[config.mk]
export PLATFORM = ihp-sg13g2
export DESIGN_NAME = nn_prop_ctrl
export DESIGN_NICKNAME = d
export VERILOG_FILES = /design/src/rtl/nn_pkg.sv /design/src/rtl/nn_mac.sv /design/src/rtl/nn_prop_ctrl.sv
export SDC_FILE = /design/constraint.sdc
export NUM_CORES = 2
export LEC_CHECK = 0
export BUFFER_PORTS_ARGS = -buffer_cell sg13g2_buf_2
export CAP_MARGIN = 15
export CORE_UTILIZATION = 32
export CTS_CLUSTER_SIZE = 5
export DETAILED_ROUTE_END_ITERATION = 16
export GPL_ROUTABILITY_DRIVEN = 0
export GPL_TIMING_DRIVEN = 0
export HOLD_SLACK_MARGIN = 0.08
export PLACE_DENSITY = 0.59
export SLEW_MARGIN = 20
export SYNTH_ARGS = -nofsm -noshare
export SYNTH_HDL_FRONTEND = slang
export SYNTH_SLANG_ARGS = --single-unit
export TNS_END_PERCENT = 50
[constraint.sdc]
create_clock -name clk -period 5.4 [get_ports clk]
set_input_delay 1.08 -clock clk [delete_from_list [all_inputs] [get_ports clk]]
set_output_delay 1.08 -clock clk [all_outputs]
set_load 0.01 [all_outputs]
[src/rtl/nn_pkg.sv]
// Shared widths, layer geometry and controller state encoding for the
// neural-network propagation block.
package nn_pkg;
  localparam int LAYER_W  = 16;
  localparam int DATA_W   = 24;
  localparam int FRAC_W   = 12;
  localparam int ACC_W    = 56;
  localparam int STOR_AW  = 17;
  localparam int CONS_AW  = 8;
  localparam int IDX_W    = $clog2(LAYER_W);
  localparam int LAYER_SZ = LAYER_W * LAYER_W + LAYER_W;

  typedef enum logic [2:0] {
    IDLE,
    BIAS,
    MAC,
    DRAIN,
    WRITE,
    DONE
  } state_e;
endpackage

[src/rtl/nn_mac.sv]
// Neuron datapath: registered multiply, 56-bit accumulate, then floor shift,
// saturation and optional ReLU into a registered output word.
module nn_mac
  import nn_pkg::*;
(
  input  logic                     clk,
  input  logic                     reset_n,
  input  logic                     bias_vld_i,
  input  logic                     mul_vld_i,
  input  logic                     last_i,
  input  logic                     relu_i,
  input  logic signed [DATA_W-1:0] st_rdata_i,
  input  logic signed [DATA_W-1:0] cons_rdata_i,
  output logic signed [DATA_W-1:0] y_o
);
  localparam logic signed [ACC_W-1:0] Y_MAX = ACC_W'(2 ** (DATA_W - 1) - 1);
  localparam logic signed [ACC_W-1:0] Y_MIN = ~Y_MAX;

  logic signed [2*DATA_W-1:0] prod_p1;
  logic                       vld_p1;
  logic                       last_p1;
  logic signed [ACC_W-1:0]    acc_q;
  logic signed [ACC_W-1:0]    acc_sum;
  logic signed [ACC_W-1:0]    bias_ext;
  logic signed [DATA_W-1:0]   y_q;

  function automatic logic signed [DATA_W-1:0] shift_sat(
    input logic signed [ACC_W-1:0] a,
    input logic                    relu
  );
    logic signed [ACC_W-1:0] s;
    s = a >>> FRAC_W;
    if (relu && s < 0)   return '0;
    else if (s > Y_MAX)  return {1'b0, {(DATA_W-1){1'b1}}};
    else if (s < Y_MIN)  return {1'b1, {(DATA_W-1){1'b0}}};
    else                 return s[DATA_W-1:0];
  endfunction

  assign bias_ext = $signed({{(ACC_W-DATA_W-FRAC_W){st_rdata_i[DATA_W-1]}},
                             st_rdata_i, {FRAC_W{1'b0}}});
  assign acc_sum  = acc_q + ACC_W'(prod_p1);

  always_ff @(posedge clk or negedge reset_n) begin
    if (!reset_n) begin
      prod_p1 <= '0;
      vld_p1  <= 1'b0;
      last_p1 <= 1'b0;
      acc_q   <= '0;
      y_q     <= '0;
    end else begin
      // p0 -> p1: operands from storage and activation RAM
      vld_p1  <= mul_vld_i;
      last_p1 <= mul_vld_i & last_i;
      if (mul_vld_i) prod_p1 <= st_rdata_i * cons_rdata_i;
      // p1 -> acc: bias load opens the neuron, last product closes it
      if (bias_vld_i)  acc_q <= bias_ext;
      else if (vld_p1) acc_q <= acc_sum;
      if (vld_p1 && last_p1) y_q <= shift_sat(acc_sum, relu_i);
    end
  end

  assign y_o = y_q;
endmodule

[src/rtl/nn_prop_ctrl.sv]
// Layer-by-layer propagation controller: synchronises the HPS request, walks
// neurons/layers, drives storage and ping-pong activation RAM addressing.
module nn_prop_ctrl
  import nn_pkg::*;
(
  input  logic                     clk,
  input  logic                     reset_n,
  input  logic                     prop,
  input  logic [7:0]               n_layers,
  output logic [STOR_AW-1:0]       st_addr,
  input  logic signed [DATA_W-1:0] st_rdata,
  output logic [CONS_AW-1:0]       cons_raddr,
  input  logic signed [DATA_W-1:0] cons_rdata,
  output logic [CONS_AW-1:0]       cons_waddr,
  output logic signed [DATA_W-1:0] cons_wdata,
  output logic                     cons_we,
  output logic                     busy,
  output logic                     done
);
  state_e             state_q;
  logic               sync1_q, sync2_q, prev_q;
  logic [1:0]         arm_cnt_q;
  logic               start_evt;
  logic               go_q, busy_q, done_q, cons_we_q;
  logic [7:0]         nl_q, layer_q;
  logic [IDX_W-1:0]   j_q, k_q, j_inc, k_inc;
  logic [STOR_AW-1:0] base_q, base_nxt, st_addr_q;
  logic [CONS_AW-1:0] cons_raddr_q, cons_waddr_q;
  logic               last_layer;

  function automatic logic [STOR_AW-1:0] w_addr(input logic [STOR_AW-1:0] base,
                                                input logic [IDX_W-1:0] j,
                                                input logic [IDX_W-1:0] k);
    return base + STOR_AW'({j, k});
  endfunction

  function automatic logic [STOR_AW-1:0] b_addr(input logic [STOR_AW-1:0] base,
                                                input logic [IDX_W-1:0] j);
    return base + STOR_AW'(LAYER_W * LAYER_W) + STOR_AW'(j);
  endfunction

  // Edges are only trusted once the synchroniser holds real samples, so a
  // request still high across reset release must fall and rise again.
  assign start_evt  = (arm_cnt_q == 2'd3) && sync2_q && !prev_q;
  assign j_inc      = j_q + IDX_W'(1);
  assign k_inc      = k_q + IDX_W'(1);
  assign base_nxt   = base_q + STOR_AW'(LAYER_SZ);
  assign last_layer = (layer_q == nl_q - 8'd1);

  always_ff @(posedge clk or negedge reset_n) begin
    if (!reset_n) begin
      sync1_q   <= 1'b0;
      sync2_q   <= 1'b0;
      prev_q    <= 1'b0;
      arm_cnt_q <= '0;
    end else begin
      sync1_q <= prop;
      sync2_q <= sync1_q;
      prev_q  <= sync2_q;
      if (arm_cnt_q != 2'd3) arm_cnt_q <= arm_cnt_q + 2'd1;
    end
  end

  always_ff @(posedge clk or negedge reset_n) begin
    if (!reset_n) begin
      state_q      <= IDLE;
      go_q         <= 1'b0;
      busy_q       <= 1'b0;
      done_q       <= 1'b0;
      cons_we_q    <= 1'b0;
      nl_q         <= '0;
      layer_q      <= '0;
      j_q          <= '0;
      k_q          <= '0;
      base_q       <= '0;
      st_addr_q    <= '0;
      cons_raddr_q <= '0;
      cons_waddr_q <= '0;
    end else begin
      done_q    <= 1'b0;
      cons_we_q <= 1'b0;
      case (state_q)
        IDLE: begin
          if (go_q) begin
            go_q <= 1'b0;
            if (nl_q == 8'd0) begin
              state_q <= DONE;
              busy_q  <= 1'b0;
              done_q  <= 1'b1;
            end else begin
              state_q   <= BIAS;
              layer_q   <= '0;
              j_q       <= '0;
              base_q    <= '0;
              st_addr_q <= b_addr('0, '0);
            end
          end else if (start_evt && !busy_q) begin
            nl_q   <= n_layers;
            busy_q <= 1'b1;
            go_q   <= 1'b1;
          end
        end
        BIAS: begin
          state_q      <= MAC;
          k_q          <= '0;
          st_addr_q    <= w_addr(base_q, j_q, '0);
          cons_raddr_q <= CONS_AW'({layer_q[0], {IDX_W{1'b0}}});
        end
        MAC: begin
          if (k_q == IDX_W'(LAYER_W - 1)) begin
            state_q <= DRAIN;
            k_q     <= '0;
          end else begin
            k_q          <= k_inc;
            st_addr_q    <= w_addr(base_q, j_q, k_inc);
            cons_raddr_q <= CONS_AW'({layer_q[0], k_inc});
          end
        end
        DRAIN: begin
          if (k_q == IDX_W'(1)) begin
            state_q      <= WRITE;
            cons_we_q    <= 1'b1;
            cons_waddr_q <= CONS_AW'({~layer_q[0], j_q});
          end else begin
            k_q <= k_inc;
          end
        end
        WRITE: begin
          if (j_q != IDX_W'(LAYER_W - 1)) begin
            state_q   <= BIAS;
            j_q       <= j_inc;
            st_addr_q <= b_addr(base_q, j_inc);
          end else if (last_layer) begin
            state_q <= DONE;
            busy_q  <= 1'b0;
            done_q  <= 1'b1;
          end else begin
            state_q   <= BIAS;
            layer_q   <= layer_q + 8'd1;
            base_q    <= base_nxt;
            j_q       <= '0;
            st_addr_q <= b_addr(base_nxt, '0);
          end
        end
        DONE:    state_q <= IDLE;
        default: state_q <= IDLE;
      endcase
    end
  end

  nn_mac u_mac (
    .clk          (clk),
    .reset_n      (reset_n),
    .bias_vld_i   ((state_q == MAC) && (k_q == '0)),
    .mul_vld_i    (((state_q == MAC) && (k_q != '0)) || ((state_q == DRAIN) && (k_q == '0))),
    .last_i       ((state_q == DRAIN) && (k_q == '0)),
    .relu_i       (!last_layer),
    .st_rdata_i   (st_rdata),
    .cons_rdata_i (cons_rdata),
    .y_o          (cons_wdata)
  );

  assign st_addr    = st_addr_q;
  assign cons_raddr = cons_raddr_q;
  assign cons_waddr = cons_waddr_q;
  assign cons_we    = cons_we_q;
  assign busy       = busy_q;
  assign done       = done_q;
endmodule

==> flow_metrics.py <==
metrics = {
    "run_status": {
        "status": "finished, violations left",
        "failed_checks": "fanout limit, setup timing",
    },
    "flow_run": {
        "drv_cap": 0,
    },
    "synth": {
        "yosys_warnings": 1,
        "ys_types": 40,
        "synth-seq-area-share_pct": 12.9,
        "synth.cell_area_mm2": 0.0783,
        "synthFlopType": "dfrbpq_1",
        "yosys_register_bits": 206,
        "synthCells": 6840,
        "synth.avg_cell_area_um2": 11.4,
    },
    "worst_setup_path": {
        "critPathKind": "in2reg",
        "worstReg2RegStart": "u_mac.prod_p1[0]",
        "critical_path.max_stage_delay_ps": 240,
        "crit_top_cell": "buf_1",
        "critPathSlowestCell": "xnor2_1",
        "cp_max_fo": 8,
        "required_ps": 5540,
        "crit_start": "st_rdata[1]",
        "path_buf_inv": 39,
        "start_kind": "input port",
        "end_kind": "flip-flop",
        "critical_path_arrival_ps": 6650,
        "path_depth": 61,
        "rr_worst_depth": 45,
        "critical_path.top_delay_family": "buffers and inverters",
    },
    "floorplan": {
        "die_x_um": 530,
        "io_pins": 119,
        "die_area_mm2": 0.280,
        "core_area_mm2": 0.243,
        "start_util_pct": 32.2,
        "die_h_um": 530,
        "rows": 130,
        "taps": 0,
    },
    "placement": {
        "hpwl_um": 196000,
        "portBuffers": 69,
        "pre_cts_ws_ps": -2750,
        "dpl_cell_area_mm2": 0.0813,
    },
    "detailed_routing": {
        "post_drt_wl_per_cell_um": 30.4,
        "viasPerCell": 6.39,
        "metal2Wirelength_um": 108000,
        "top_layer": "Metal5",
        "routed-wl-metal4_um": 19200,
        "finalWirelength_um": 238000,
        "vias": 50100,
        "ant_nets": 0,
        "post-route-drc-count": 0,
        "first_pass_iters": 5,
        "drtIter0Drc": 3569,
        "wl_metal3_um": 108000,
    },
    "timing": {
        "setup_tns_ps": -8140,
        "timing.fmax_mhz": 154,
        "period_share_pct": 120,
        "setup_viol": 20,
        "rsz0062_at_grt": "true",
        "clock_skew_ps": 8.10,
        "drv_fanout": 1,
        "timing.final.max_slew_violations": 0,
        "worst-slew-pin-transition_ps": 536,
        "hold_viol": 0,
        "fin_crit_ps": 6510,
        "relSlewSlack_pct": 78.6,
        "setup_ws_ps": -1110,
    },
    "worst_hold_path": {
        "min_from": "sync1_q",
        "hold_depth": 0,
        "holdCritPathClass": "reg2reg",
    },
    "global_route": {
        "grt_max_degree": 9,
        "grt_pass1_wl_um": 341000,
        "grt_pass1_vias": 46000,
        "antenna_found_initial": 0,
        "grt_remaining_overflow": 0,
        "grtUsageTotal_pct": 10.4,
    },
    "cells_and_area": {
        "utilization_pct": 37.8,
        "syn2layout_area_growth_pct": 17.3,
        "final_nets": 7886,
        "fillCellCount": 15900,
        "drive_gt1_share_pct": 12.0,
        "final_area_mm2": 0.0918,
    },
    "clock_network": {
        "cts_made_buffers": 51,
        "cts_tree": "done",
        "cts_hold_buffers": 0,
        "cts.sinks": 206,
        "cts-root-buf": "buf_16",
        "path_clk_slew_ps": 20,
        "clk_path_buf_depth": 3,
        "insertion_delay_ps": 270,
        "cts-htree-levels": 3,
    },
}
==> final cells by class <==
| type | count | area [um2] | share of cell area, % |
|---|---|---|---|
| Antenna cell | 4 | 21.8 | 0.0237 |
| Buffer | 711 | 8440 | 9.20 |
| Clock buffer | 58 | 2610 | 2.84 |
| Clock inverter | 1 | 5.44 | 0.00593 |
| Inverter | 170 | 945 | 1.03 |
| Multi-Input combinational cell | 5744 | 60000 | 65.4 |
| Sequential cell | 206 | 10100 | 11.0 |
| Tie cell | 6 | 43.5 | 0.0475 |
| Timing Repair Buffer | 937 | 9580 | 10.4 |
==> stage by stage <==
stage / hold slack, ps / std cells
final: 199 / 7837
after global routing: 209 / 7833
after CTS: 203 / 7637
after detailed placement: 190 / 7247
after global placement: 198 / 6914
after floorplan: 184 / 6845
==> final timing paths <==
path	slack, ps	end
min	200	sync2_q
min reg2reg	200	sync2_q
max in group asynchronous	3220	u_mac.acc_q[18]
max reg2reg	-90	u_mac.y_o[0]
max	-1110	u_mac.prod_p1[15]
min in group asynchronous	1400	u_mac.acc_q[54]
==> worst reg2reg max path: cells and delay by family, from the launching register on <==
kind                      cells  stage delay [ps]
AOI/OAI and AO/OA            16             2160
buffers and inverters        14             1330
and+or+nand+nor              13             1310
DFF                           1              180
muxes                         1              170
xor gates and xnor gates      1              150
==> routing by layer <==
metal | GRT usage (%) | vias up
Metal2 | 23.7 | 22900
Metal4 | 0.873 | 129
Metal5 | 0.290 | -
Metal1 | - | 24600
Metal3 | 17.4 | 2408
==> state kept, by name, indices dropped and copies added, names as in the netlist, 2 cells and up <==
| signal | cells |
|---|---|
| nl_q | 8 |
| cons_raddr | 5 |
| base_q | 13 |
| j_q | 4 |
| u_mac.y_o | 24 |
| state_q | 3 |
| cons_waddr | 5 |
| layer_q | 8 |
| k_q | 4 |
| st_addr | 17 |
| arm_cnt_q | 2 |
| u_mac.prod_p1 | 48 |
| u_mac.acc_q | 56 |
==> synthesized netlist by cell type (34+ instances only) <==
library cell     n  area share [%]
xor2_1         335             6.2
a22oi_1        164             2.3
mux2_1          48             1.1
dfrbpq_1       206              13
nand2b_1       137             1.6
nor3_1         100             1.2
xnor2_1       1042              19
nor2_1         494             4.6
inv_1          169             1.2
a21oi_1        433             5.0
and2_1         176             2.0
or2_1          162             1.9
a221oi_1        59             1.1
buf_8           95             2.9
and3_1          34            0.55
a21o_1         197             3.2
nor2b_1        104             1.2
nand3_1        108             1.3
nand4_1        124             1.7
o21ai_1        740             8.6
nand2_1       1142              11
buf_1          422             3.9
buf_4           98             1.8
buf_2           97             1.1
==> kinds of logic after synthesis <==
| logic type | after synthesis | share of synthesized area, % |
|---|---|---|
| buf+inv | 889 | 11.3 |
| mux | 48 | 1.11 |
| xor+xnor | 1377 | 25.5 |
| compound gates | 1602 | 20.3 |
| simple gates | 2717 | 28.8 |
| flops | 206 | 12.9 |
| other cells | 1 | 0.00927 |
==> layout by cell type, fill, tap and decap left out, types with 4 or more instances in the layout <==
master / n
a21o_1: 196
inv_1: 162
nor2_1: 476
nor4_2: 16
nor3_2: 13
or3_1: 33
a21oi_1: 390
mux2_1: 48
o21ai_1: 740
nand2_1: 1083
buf_8: 185
and4_1: 10
or2_1: 162
xnor2_1: 1042
nor2b_2: 4
nor4_1: 21
xor2_1: 335
nor3_1: 91
inv_2: 8
or4_1: 6
nand2_2: 69
a221oi_1: 59
and2_1: 173
antennanp: 4
buf_16: 92
nand3b_1: 26
nand3_1: 108
dfrbpq_1: 205
nand2b_1: 135
nor2b_1: 101
tielo: 6
buf_2: 306
buf_4: 161
nand4_1: 124
and3_1: 34
nor2_2: 23
buf_1: 962
a22oi_1: 164
a21oi_2: 52
==> what timing repair did <==
action / in CTS / in global routing
pin swaps: 260 / 313
gates resized for setup: 478 / 197
cloned: 0 / 0
setup buffers: 345 / 212
endpoints found under the setup margin: 57 / 44
Power is left out: the tool's default activity adds up to more than one toggle a clock period on the data nets, which glitch-free logic cannot reach.
